**src/rtl/fifo_burst_reader_pkg.sv**
```systemverilog
// Shared types and sizing for the FIFO burst reader and its output buffer.
package fifo_burst_reader_pkg;

  typedef enum logic [1:0] {
    IDLE  = 2'd0,
    FETCH = 2'd1,
    DRAIN = 2'd2,
    DONE  = 2'd3
  } state_t;

  localparam int BUF_DEPTH = 3;
  localparam int OCC_WIDTH = $clog2(BUF_DEPTH + 1);
  localparam int PTR_WIDTH = $clog2(BUF_DEPTH);

  // Buffer depth is not a power of two, so pointers wrap explicitly.
  function automatic logic [PTR_WIDTH-1:0] next_ptr(input logic [PTR_WIDTH-1:0] ptr);
    return (ptr == PTR_WIDTH'(BUF_DEPTH - 1)) ? '0 : ptr + PTR_WIDTH'(1);
  endfunction

endpackage

```
**src/rtl/fifo_out_buf.sv**
```systemverilog
// Small in-order output buffer: register array with wrap-around pointers.
module fifo_out_buf
  import fifo_burst_reader_pkg::*;
#(
  parameter int DATA_WIDTH = 4
) (
  input  logic                  clk,
  input  logic                  rst,
  input  logic                  push,
  input  logic [DATA_WIDTH-1:0] push_data,
  input  logic                  pop,
  output logic [DATA_WIDTH-1:0] head_data,
  output logic [OCC_WIDTH-1:0]  count
);

  logic [DATA_WIDTH-1:0] mem [BUF_DEPTH];
  logic [PTR_WIDTH-1:0]  wr_ptr;
  logic [PTR_WIDTH-1:0]  rd_ptr;

  // The owner never pushes into a full buffer nor pops an empty one.
  always_ff @(posedge clk) begin
    if (rst) begin
      for (int i = 0; i < BUF_DEPTH; i++) begin
        mem[i] <= '0;
      end
      wr_ptr <= '0;
      rd_ptr <= '0;
      count  <= '0;
    end else begin
      if (push) begin
        mem[wr_ptr] <= push_data;
        wr_ptr      <= next_ptr(wr_ptr);
      end
      if (pop) begin
        rd_ptr <= next_ptr(rd_ptr);
      end
      case ({push, pop})
        2'b10:   count <= count + OCC_WIDTH'(1);
        2'b01:   count <= count - OCC_WIDTH'(1);
        default: count <= count;
      endcase
    end
  end

  assign head_data = mem[rd_ptr];

endmodule

```
**src/rtl/fifo_burst_reader.sv**
```systemverilog
// Drains a fixed-length burst from a 1-cycle-latency FIFO onto a valid/ready stream.
module fifo_burst_reader
  import fifo_burst_reader_pkg::*;
#(
  parameter int DATA_WIDTH = 4,
  parameter int LEN_WIDTH  = 5
) (
  input  logic                  clk,
  input  logic                  rst,
  input  logic                  start,
  input  logic [LEN_WIDTH-1:0]  burst_len,
  input  logic                  fifo_empty,
  input  logic [DATA_WIDTH-1:0] fifo_data,
  output logic                  fifo_read_en,
  output logic                  m_valid,
  input  logic                  m_ready,
  output logic [DATA_WIDTH-1:0] m_data,
  output logic                  m_last,
  output logic                  busy,
  output logic                  done,
  output logic [LEN_WIDTH-1:0]  xfer_count
);

  state_t                state;
  state_t                state_next;
  logic [LEN_WIDTH-1:0]  remaining;
  logic [LEN_WIDTH-1:0]  latched_len;
  logic                  rd_inflight;
  logic                  pop;
  logic [OCC_WIDTH-1:0]  buf_count;
  logic [OCC_WIDTH-1:0]  occ;
  logic [DATA_WIDTH-1:0] head_data;

  fifo_out_buf #(
    .DATA_WIDTH(DATA_WIDTH)
  ) u_out_buf (
    .clk       (clk),
    .rst       (rst),
    .push      (rd_inflight),
    .push_data (fifo_data),
    .pop       (pop),
    .head_data (head_data),
    .count     (buf_count)
  );

  // Credit check counts the in-flight read so captured data always has a slot;
  // it deliberately ignores this cycle's pop to keep m_ready off the read path.
  always_comb begin
    occ          = buf_count + OCC_WIDTH'(rd_inflight);
    fifo_read_en = (state == FETCH) && (remaining != '0) && !fifo_empty &&
                   (occ < OCC_WIDTH'(BUF_DEPTH));
    m_valid      = (buf_count != '0);
    pop          = m_valid && m_ready;
    m_data       = m_valid ? head_data : '0;
    m_last       = m_valid && (xfer_count == latched_len - LEN_WIDTH'(1));
    busy         = (state != IDLE);
    done         = (state == DONE);
    state_next   = state;
    case (state)
      IDLE: begin
        if (start) begin
          state_next = (burst_len != '0) ? FETCH : DONE;
        end
      end
      FETCH: begin
        if (fifo_read_en && (remaining == LEN_WIDTH'(1))) begin
          state_next = DRAIN;
        end
      end
      DRAIN: begin
        if (pop && m_last) begin
          state_next = DONE;
        end
      end
      DONE:    state_next = IDLE;
      default: state_next = IDLE;
    endcase
  end

  always_ff @(posedge clk) begin
    if (rst) begin
      state       <= IDLE;
      remaining   <= '0;
      latched_len <= '0;
      xfer_count  <= '0;
      rd_inflight <= 1'b0;
    end else begin
      state       <= state_next;
      rd_inflight <= fifo_read_en;
      if ((state == IDLE) && start) begin
        remaining   <= burst_len;
        latched_len <= burst_len;
        xfer_count  <= '0;
      end else begin
        if (fifo_read_en) begin
          remaining <= remaining - LEN_WIDTH'(1);
        end
        if (pop) begin
          xfer_count <= xfer_count + LEN_WIDTH'(1);
        end
      end
    end
  end

endmodule

```
**config.mk**
```make
export PLATFORM = asap7
export DESIGN_NAME = fifo_burst_reader
export DESIGN_NICKNAME = d
export VERILOG_FILES = /design/src/rtl/fifo_burst_reader_pkg.sv /design/src/rtl/fifo_out_buf.sv /design/src/rtl/fifo_burst_reader.sv
export SDC_FILE = /design/constraint.sdc
export NUM_CORES = 1
export LEC_CHECK = 0
export BUFFER_PORTS_ARGS = -buffer_cell BUFx2_ASAP7_75t_R
export CORE_ASPECT_RATIO = 1.5
export CORE_MARGIN = 1.2
export CORE_UTILIZATION = 24
export CORNER = BC
export CTS_CLUSTER_DIAMETER = 10
export DETAILED_ROUTE_END_ITERATION = 10
export GPL_TIMING_DRIVEN = 0
export HOLD_SLACK_MARGIN = 10.0
export PLACE_DENSITY_LB_ADDON = 0.1
export SLEW_MARGIN = 20
export SYNTH_ARGS = -nofsm -noshare
export SYNTH_HDL_FRONTEND = slang
export SYNTH_HIERARCHICAL = 1
export SYNTH_MINIMUM_KEEP_SIZE = 0
export SYNTH_SLANG_ARGS = --single-unit
```
**constraint.sdc**
```tcl
# times in ps, capacitances in fF
create_clock -name clk -period 560 [get_ports clk]
set_clock_uncertainty 15 [all_clocks]
set_input_delay 56 -clock clk [delete_from_list [all_inputs] [get_ports clk]]
set_output_delay 56 -clock clk [all_outputs]
set_load 3 [all_outputs]
```
==> reports/metrics.csv, run 1 <==
stage,metric,value,unit
outcome,status,"finished, final reports clean",
clock_tree,CTS tree,done,
synthesis,post-synthesis cell area,31.6,µm²
clock_tree,H-tree depth,2,
detailed_routing,vias per cell,5.45,
sta,min Tclk post-route,278,ps
setup_path,"delay-heaviest family, CP",simple AND/OR/NAND/NOR gates,
sta,"Slew Viols, Final",0,
synthesis,"Avg Cell Area, Syn",0.127,µm²
global_routing,GRT overflow,0,
synthesis,Yosys top cell by area,DFFHQNx1,
synthesis,Synthesized Nets,262,
placement,GP Congestion,0.500,
run,Max Cap Viol,0,
power,Pint,0.193,mW
placement,Port Buffers,27,
sta,Worst slew margin,0.843,
power,Peak VDD IR,1.41,mV
synthesis,leading post-synthesis cells by cell area,"DFFHQNx1 39%, NAND2x1 8.6%, OA211x2 7.4%, OA21x2 5.5%, INVx1 4.6%",
setup_path,R2R Setup Slk,359,ps
clock_tree,clk slew on worst S/H paths,19,ps
detailed_routing,routed wl M3,344,µm
global_routing,total track usage,0.0424,
layout,share of cells above drive strength 1,0.401,
clock_tree,cts bufs inserted,5,
floorplanning,I/O pin cnt,28,
setup_path,Required @ worst endpoint,489,ps
detailed_routing,Routed Antenna Nets,0,
synthesis,Synth Warn #,33,
setup_path,Bufs and invs on worst path,1,
power,pwr/cell area,7460,mW/mm²
setup_path,max incr delay on CP,51,ps
power,Psw,0.0859,mW
setup_path,"Cell Chain, Critical Path",AND2x2 -> AND3x1 -> XNOR2x2 -> AND5x2 -> BUFx2,
floorplanning,chip height,16.5,µm
sta,setup TNS,0,ps
synthesis,post-synthesis sequential area ratio,0.387,
setup_path,crit path max fanout,4,
floorplanning,DIE AREA,194,µm²
sta,period utilization,0.496,
detailed_routing,final wirelength,640,µm
power,Reg power frac,0.489,
detailed_routing,WL M4,37,µm
clock_tree,CTS resizes,0,
setup_path,Worst setup EP type,output pin,
floorplanning,FP Rows,51,
detailed_routing,routed via count,2102,
sta,hold slack,14.9,ps
sta,Final setup viols,0,
setup_path,Worst Reg-to-Reg Cells,6,
clock_tree,post-CTS setup buffer count,0,
global_routing,first-pass GRT wire length,1.02,mm
sta,final hold violations,0,
layout,# nets final,297,
power,combinational share of power,0.276,
detailed_routing,DRT M2 WL,244,µm
setup_path,Crit-path slowest cell,DFFHQNx1,
layout,"commonest non-fill, non-tap cell in the layout",DFFHQNx1,
setup_path,CP Depth,5,
synthesis,Mapped Cells,248,
synthesis,Synth Flop Type,DFFHQNx1,
detailed_routing,DR WL/cell,1.66,µm
power,Clock power frac,0.235,
clock_tree,CTS Sinks,42,
detailed_routing,TritonRoute pass-1 iters,4,
clock_tree,Root Buffer,BUFx4,
sta,RSZ-0062 raised after global routing,no,
sta,Achievable Freq,3600,MHz
min_path,Hold Crit Class,primary input to flip-flop,
clock_tree,Clock Latency Late Sink,43,ps
sta,worst slew pin tran,50.3,ps
synthesis,ys async rst share,0,
synthesis,post-synth top area share,0.387,
power,total power,0.279,mW
synthesis,#FFs+latches synth,42,
setup_path,CP startpoint kind,flip-flop,
synthesis,Netlist cell types,29,
floorplanning,die width,11.8,µm
global_routing,pin count of the biggest net entering global routing,13,
detailed_routing,1st-iter DRT viols,41,
setup_path,type of the worst setup path,flip-flop to output pin,
global_routing,number of global-route vias before repair,2113,
floorplanning,Core ar.,128,µm²
layout,Layout Area Growth over Synthesis,18.2,%
setup_path,R2R Path Start,u_out_buf/count[0],
setup_path,Critical R2R Capture,remaining[2],
placement,Post-DP HPWL,488,µm
setup_path,Critical Path AT,207,ps
layout,n_diodes,0,
power,P_leak,23.8,nW
setup_path,crit path from,latched_len[1],
layout,most frequent cells in the layout,"42 x DFFHQNx1, 34 x BUFx2, 33 x INVx1",
detailed_routing,DRC viols,0,
floorplanning,Starting Density,0.247,
clock_tree,Clock Tree Buf Depth,2,
power,Switching Share,0.308,
setup_path,worst setup path end,m_last,
==> state kept, by name, summed over array words and instances (netlist names), named ones only <==
name,cells
u_out_buf/count,2
u_out_buf/rd_ptr,2
u_out_buf/wr_ptr,2
rd_inflight,1
state,2
remaining,5
u_out_buf/mem,16
xfer_count,5
latched_len,5
==> area by class of cell <==
class | count | area, µm²
fillers | 636 | 90.5
multi-input cells | 162 | 16.7
flip-flops and latches | 42 | 12.2
well taps | 102 | 2.97
repair buffers | 28 | 2.04
inverters | 34 | 1.53
plain buffers | 10 | 1.11
clock buffers | 7 | 0.656
clock inverters | 1 | 0.0729
==> through the flow <==
stage               area [µm²]  instances   util  worst slack [ps]
detailed placement        36.6        377  0.286               330
global placement          36.6        377  0.286               330
CTS                       37.4        386  0.292               280
finish                    37.4        386  0.292               282
global route              37.4        386  0.292               275
floorplan                 31.6        248      -               353
==> worst register-to-register path, delay by kind of cell (launching register included) <==
kind	cells	stage delay, ps
AOI/OAI and AO/OA	2	52
DFF	1	46
and+or+nand+nor	2	42
xor gates and xnor gates	1	21
buffers and inverters	1	20
==> layer usage <==
metal  part of all wire  GRT usage
M5                0.022     0.0140
M6                    0          0
M4                0.058     0.0171
M3                 0.54     0.0935
M7                    0          0
M2                 0.38     0.0804
==> how the worst min path moves through the flow <==
stage               depth (start not counted)          startpoint                  end  slack, ps
floorplan                                   2  u_out_buf/count[1]   u_out_buf/count[1]         26
global placement                            2  u_out_buf/count[1]   u_out_buf/count[1]         28
detailed placement                          2  u_out_buf/count[1]   u_out_buf/count[1]         28
CTS                                         2        fifo_data[3]  u_out_buf/mem[3][3]         15
global route                                2        fifo_data[1]  u_out_buf/mem[3][1]         13
finish                                      2        fifo_data[1]  u_out_buf/mem[3][1]         15
==> power by group through the flow <==
stage	Clock, mW	Sequential (mW)	Combinational, mW
3_3_place_gp	0	0.141	0.0777
5_1_grt	0.0711	0.137	0.0815
3_5_place_dp	0	0.141	0.0778
4_1_cts	0.0680	0.136	0.0782
6_report	0.0654	0.136	0.0769
2_1_floorplan	0	0.139	0.0647
==> synth_stat cells, types with 2 or more instances <==
| library cell | instances |
|---|---|
| AND2x2 | 10 |
| AND3x1 | 13 |
| AND4x2 | 2 |
| AO21x1 | 13 |
| AOI21x1 | 4 |
| BUFx2 | 4 |
| BUFx6f | 5 |
| DFFHQNx1 | 42 |
| INVx1 | 33 |
| NAND2x1 | 31 |
| NOR2x1 | 15 |
| OA211x2 | 20 |
| OA21x2 | 17 |
| OAI21x1 | 2 |
| OR2x2 | 4 |
| OR3x1 | 10 |
| OR4x1 | 2 |
| XNOR2x2 | 7 |
| XOR2x2 | 4 |
==> repair_timing <==
item                                   4_1_cts  5_1_grt
endpoints found under the hold margin        1        0
setup endpoints to repair                    0        0
hold buffers                                 1        0
==> cells by family after synthesis <==
logic type	count (synthesis)	share of synthesized area
AOI/OAI and AO/OA	60	0.208
xor gates and xnor gates	12	0.0613
and+or+nand+nor	90	0.260
buffers and inverters	44	0.0835
DFF	42	0.387
Power figures use the tool's default switching activity.
==> inputs of run 2 (changes only) <==
Clock period 560 ps to 280 ps, I/O delays scaled along.
==> run 2 against run 1 <==
Setup slack worse by 250 ps; highest routed layer unchanged; utilization grew 1.4 points; clock-buffer cell count did not move; critical path depth did not move; die area unchanged; sequential cell count stayed put; worst hold slack worse by 3.3 ps; wire length rose by 1.6%; register-to-register slack got worse by 280 ps; clock power up 100%; final area rose by 4.9%; global-route usage grew 0.13 points.
==> reports/metrics.csv, run 2 (synthesis gave the netlist of run 1 again) <==
stage,metric,value,unit,change
clock_tree,Clock Latency Late Sink,43,ps,about the same
layout,Layout Area Growth over Synthesis,23.9,%,
floorplanning,DIE AREA,194,µm²,unchanged
min_path,Hold Path Stages,5,,+3
power,P_leak,24.9,nW,+4.7%
sta,"Slew Viols, Final",0,,unchanged
sta,period utilization,0.892,,
sta,min Tclk post-route,250,ps,
clock_tree,CTS Sinks,42,,unchanged
layout,n_diodes,0,,unchanged
layout,"commonest non-fill, non-tap cell in the layout",BUFx2,,
layout,Biggest register,u_out_buf/mem,,
layout,multi-input logic area,16.7,µm²,unchanged
placement,GP Congestion,0.500,,unchanged
outcome,status,"finished, final reports clean",,
sta,setup TNS,0,ps,unchanged
floorplanning,die width,11.8,µm,unchanged
layout,Finished Core Util,0.306,,+0.0142
clock_tree,CTS resizes,0,,unchanged
setup_path,Worst setup EP type,output pin,,
layout,register area,12.2,µm²,unchanged
sta,RSZ-0062 raised after global routing,no,,
setup_path,CP startpoint kind,flip-flop,,
sta,Final setup viols,0,,unchanged
detailed_routing,final wirelength,650,µm,+1.6%
detailed_routing,1st-iter DRT viols,48,,+17%
global_routing,number of global-route vias before repair,2226,,+5.3%
floorplanning,Starting Density,0.247,,unchanged
min_path,Hold Crit Class,primary input to flip-flop,,
detailed_routing,DR WL/cell,1.58,µm,-4.6%
layout,fin cells,411,,+6.5%
run,Max Cap Viol,0,,unchanged
clock_tree,Root Buffer,BUFx4,,
floorplanning,chip height,16.5,µm,unchanged
sta,Achievable Freq,4000,MHz,
setup_path,crit path max fanout,4,,unchanged
power,total power,0.566,mW,+100%
power,Peak VDD IR,2.82,mV,+100%
layout,# nets final,322,,+8.4%
detailed_routing,DRC viols,0,,unchanged
setup_path,Critical Path AT,207,ps,about the same
sta,worst slew pin tran,50.2,ps,-0.133 ps
detailed_routing,vias per cell,5.33,,-2.1%
detailed_routing,Routed Antenna Nets,0,,unchanged
floorplanning,Core ar.,128,µm²,unchanged
clock_tree,Clock Tree Buf Depth,2,,unchanged
clock_tree,Hold Buf Count CTS,24,,+23
layout,most frequent cells in the layout,"59 x BUFx2, 42 x DFFHQNx1, 33 x INVx1",,
layout,share of cells above drive strength 1,0.450,,+0.0484
sta,Worst slew margin,0.843,,about the same
detailed_routing,TritonRoute pass-1 iters,2,,-2
setup_path,Required @ worst endpoint,237,ps,-252 ps
placement,placed cells,377,,unchanged
layout,Largest register FFs,16,,unchanged
global_routing,GRT overflow,0,,unchanged
power,pwr/cell area,14500,mW/mm²,+94%
global_routing,first-pass GRT wire length,1.06,mm,+4.2%
placement,Post-DP HPWL,488,µm,unchanged
floorplanning,FP Rows,51,,unchanged
clock_tree,H-tree depth,2,,unchanged
global_routing,pin count of the biggest net entering global routing,13,,unchanged
sta,final hold violations,0,,unchanged
setup_path,type of the worst setup path,flip-flop to output pin,,
setup_path,Worst Reg-to-Reg Cells,8,,+2
clock_tree,post-CTS setup buffer count,0,,unchanged
placement,Port Buffers,27,,unchanged
layout,Fill cells,643,,+1.1%
clock_tree,cts bufs inserted,5,,unchanged
clock_tree,CTS tree,done,,
clock_tree,clk slew on worst S/H paths,19,ps,about the same
detailed_routing,routed via count,2192,,+4.3%
floorplanning,I/O pin cnt,28,,unchanged
global_routing,total track usage,0.0438,,+0.00134
==> run 2: final timing paths <==
path	startpoint	endpoint	slack (ps)
setup reg to reg	u_out_buf/count[0]	u_out_buf/count[1]	75
setup / recovery	latched_len[1]	m_last	30
hold reg to reg	u_out_buf/mem[3][2]	u_out_buf/mem[3][2]	31
hold / removal	burst_len[0]	latched_len[0]	12
==> run 2: cell type report <==
cell class | count | share of cell area
Timing Repair Buffer | 53 | 0.0986
Clock inverter | 1 | 0.00186
Clock buffer | 7 | 0.0167
Inverter | 34 | 0.0391
Buffer | 10 | 0.0283
Multi-Input combinational cell | 162 | 0.427
Sequential cell | 42 | 0.313
Tap cell | 102 | 0.0759
==> run 2: power by group <==
| group | switching, mW | internal, mW |
|---|---|---|
| clock | 0.0766 | 0.0540 |
| sequential | 0.0199 | 0.253 |
| combinational | 0.0771 | 0.0857 |
| total | 0.174 | 0.392 |
==> run 2: worst max-delay path, stage by stage (launching register included) <==
cell and delay [ps]:
DFFHQNx1 51, AND2x2 22, AND3x1 19, XNOR2x2 22, AND5x2 30, BUFx2 18
==> run 2: per-stage QoR <==
step	cell area (µm²)	hold slack (ps)	setup slack [ps]
6_report	39.2	11.7	30.1
3_5_place_dp	36.6	28.4	75.3
4_1_cts	39.0	10.4	27.7
5_1_grt	39.2	10.2	22.5
2_1_floorplan	31.6	7.73	80.4
3_3_place_gp	36.6	28.0	74.2
==> run 2: layer usage <==
metal	vias up	global-route usage	wire [µm]
M1	941	-	-
M2	1183	0.0830	248
M3	56	0.0982	356
M4	12	0.0156	31
M5	0	0.0140	14
M6	0	0	0
M7	-	0	0
==> inputs of run 3 (changes only) <==
Settings changed: BUFFER_PORTS_ARGS -buffer_cell BUFx2_ASAP7_75t_R to -buffer_cell BUFx4_ASAP7_75t_R.
==> run 3 against run 2 <==
Sequential cell count unchanged; critical path type unchanged; final cell count down 0.49%; largest power group unchanged; combinational power is 4% higher; setup slack got worse by 3.0 ps; total power increased by 14%; clock power rose by 56%; die area is the same; wire length fell by 1.1%; register-to-register slack about the same; largest cell class unchanged.
==> reports/metrics.csv, run 3 (synthesis gave the netlist of run 1 again) <==
stage,metric,value,unit,change
power,pwr/cell area,16000,mW/mm²,+11%
sta,min Tclk post-route,253,ps,+3.03 ps
layout,share of cells above drive strength 1,0.446,,-0.00358
clock_tree,post-CTS setup buffer count,0,,unchanged
detailed_routing,WL M4,26,µm,-16%
detailed_routing,DRC viols,0,,unchanged
setup_path,type of the worst setup path,flip-flop to output pin,,
layout,Largest register FFs,16,,unchanged
run,Max Cap Viol,0,,unchanged
setup_path,Required @ worst endpoint,237,ps,about the same
sta,Worst slew margin,0.840,,-0.00341
floorplanning,Core ar.,128,µm²,unchanged
floorplanning,DIE AREA,194,µm²,unchanged
setup_path,Bufs and invs on worst path,1,,unchanged
clock_tree,H-tree depth,2,,unchanged
outcome,status,"finished, final reports clean",,
detailed_routing,routed via count,2183,,-0.41%
power,P_leak,26.3,nW,+6.0%
layout,Fill cells,640,,-0.47%
layout,Finished Core Util,0.316,,+0.00935
setup_path,Crit-path slowest cell,DFFHQNx1,,
placement,dpl ws,75.8,ps,+0.532 ps
layout,# nets final,320,,-0.62%
sta,Final setup viols,0,,unchanged
sta,final hold violations,0,,unchanged
global_routing,total track usage,0.0437,,-0.000109
global_routing,number of global-route vias before repair,2221,,-0.22%
layout,design area,40.4,µm²,+3.1%
global_routing,pin count of the biggest net entering global routing,15,,+2
layout,Layout Area Growth over Synthesis,27.7,%,
layout,multi-input logic area,16.7,µm²,unchanged
clock_tree,CTS Sinks,42,,unchanged
placement,Post-DP HPWL,487,µm,-0.33%
sta,setup TNS,0,ps,unchanged
sta,hold slack,9.90,ps,-1.78 ps
floorplanning,die width,11.8,µm,unchanged
placement,DP Area,37.3,µm²,+2.2%
global_routing,first-pass GRT wire length,1.06,mm,-0.38%
sta,"Slew Viols, Final",0,,unchanged
placement,placed cells,377,,unchanged
setup_path,"Cell Chain, Critical Path",AND2x2 -> AND3x1 -> XNOR2x2 -> AND5x2 -> BUFx4,,
sta,Achievable Freq,3950,MHz,-1.2%
layout,most frequent cells in the layout,"42 x DFFHQNx1, 33 x INVx1, 32 x BUFx4",,
placement,GP Congestion,0.500,,about the same
clock_tree,Clock Tree Buf Depth,2,,unchanged
layout,register area,12.2,µm²,unchanged
detailed_routing,DR WL/cell,1.57,µm,-0.59%
detailed_routing,final wirelength,643,µm,-1.1%
sta,period utilization,0.903,,+0.0108
placement,Port Buffers,27,,unchanged
floorplanning,FP Rows,51,,unchanged
detailed_routing,vias per cell,5.34,,about the same
clock_tree,cts bufs inserted,5,,unchanged
setup_path,max incr delay on CP,51,ps,about the same
min_path,Hold Crit Class,primary input to flip-flop,,
clock_tree,CTS tree,done,,
layout,Biggest register,u_out_buf/mem,,
detailed_routing,routed wl M3,347,µm,-2.5%
sta,PnR worst setup slack,27.1,ps,-3.03 ps
clock_tree,Root Buffer,BUFx4,,
detailed_routing,1st-iter DRT viols,42,,-13%
setup_path,"delay-heaviest family, CP",simple AND/OR/NAND/NOR gates,,
power,Peak VDD IR,4.79,mV,+70%
floorplanning,I/O pin cnt,28,,unchanged
layout,"commonest non-fill, non-tap cell in the layout",DFFHQNx1,,
clock_tree,Clock Latency Late Sink,44,ps,about the same
detailed_routing,DRT M2 WL,257,µm,+3.6%
detailed_routing,TritonRoute pass-1 iters,3,,+1
layout,n_diodes,0,,unchanged
detailed_routing,Routed Antenna Nets,0,,unchanged
power,total power,0.645,mW,+14%
setup_path,Worst setup EP type,output pin,,
setup_path,Critical Path AT,210,ps,+3 ps
setup_path,CP startpoint kind,flip-flop,,
detailed_routing,Max Used Layer,M5,,
setup_path,crit path max fanout,4,,unchanged
global_routing,GRT overflow,0,,unchanged
sta,RSZ-0062 raised after global routing,no,,
layout,fin cells,409,,-0.49%
floorplanning,chip height,16.5,µm,unchanged
floorplanning,Starting Density,0.247,,unchanged
sta,worst slew pin tran,51.3,ps,+1.09 ps
clock_tree,clk slew on worst S/H paths,21,ps,+2 ps
==> run 3: what timing repair did <==
action | CTS | global route
gates resized for setup | 0 | 0
hold buffers | 24 | 0
endpoints found under the hold margin | 32 | 0
==> run 3: worst register-to-register path, stage delays in order (launching register included) <==
cell and delay (ps):
DFFHQNx1 46, INVx1 20, OAI21x1 22, INVx1 24, INVx1 16, AND3x1 24, OAI21x1 9, AOI21x1 9
BUFx2 14
==> run 3: layout make-up <==
cell class / instances / share of cell area
multi-input combinational: 162 / 0.414
sequential: 42 / 0.303
timing repair buffer: 51 / 0.112
tap: 102 / 0.0737
inverter: 34 / 0.0379
clock buffer: 7 / 0.0293
buffer: 10 / 0.0274
clock inverter: 1 / 0.00253
==> run 3: worst paths after layout <==
path,from,end,slack (ps),depth (start not counted)
worst max register to register,u_out_buf/count[0],u_out_buf/count[1],76,8
worst min-delay path,m_ready,xfer_count[0],10,5
worst max-delay path,latched_len[1],m_last,27,5
worst min register to register,u_out_buf/mem[3][0],u_out_buf/mem[3][0],30,2
==> run 3: layer usage <==
layer / global-route usage / vias up
M2: 0.0853 / 1182
M7: 0 / -
M6: 0 / 0
M3: 0.0976 / 52
M4: 0.0144 / 12
M5: 0.0129 / 0
M1: - / 937
==> run 3: report_power, final <==
| part | leakage (nW) | internal [mW] | switching (mW) |
|---|---|---|---|
| logic | 18.4 | 0.0916 | 0.0772 |
| registers | 6.78 | 0.252 | 0.0200 |
| clock network | 1.15 | 0.117 | 0.0865 |
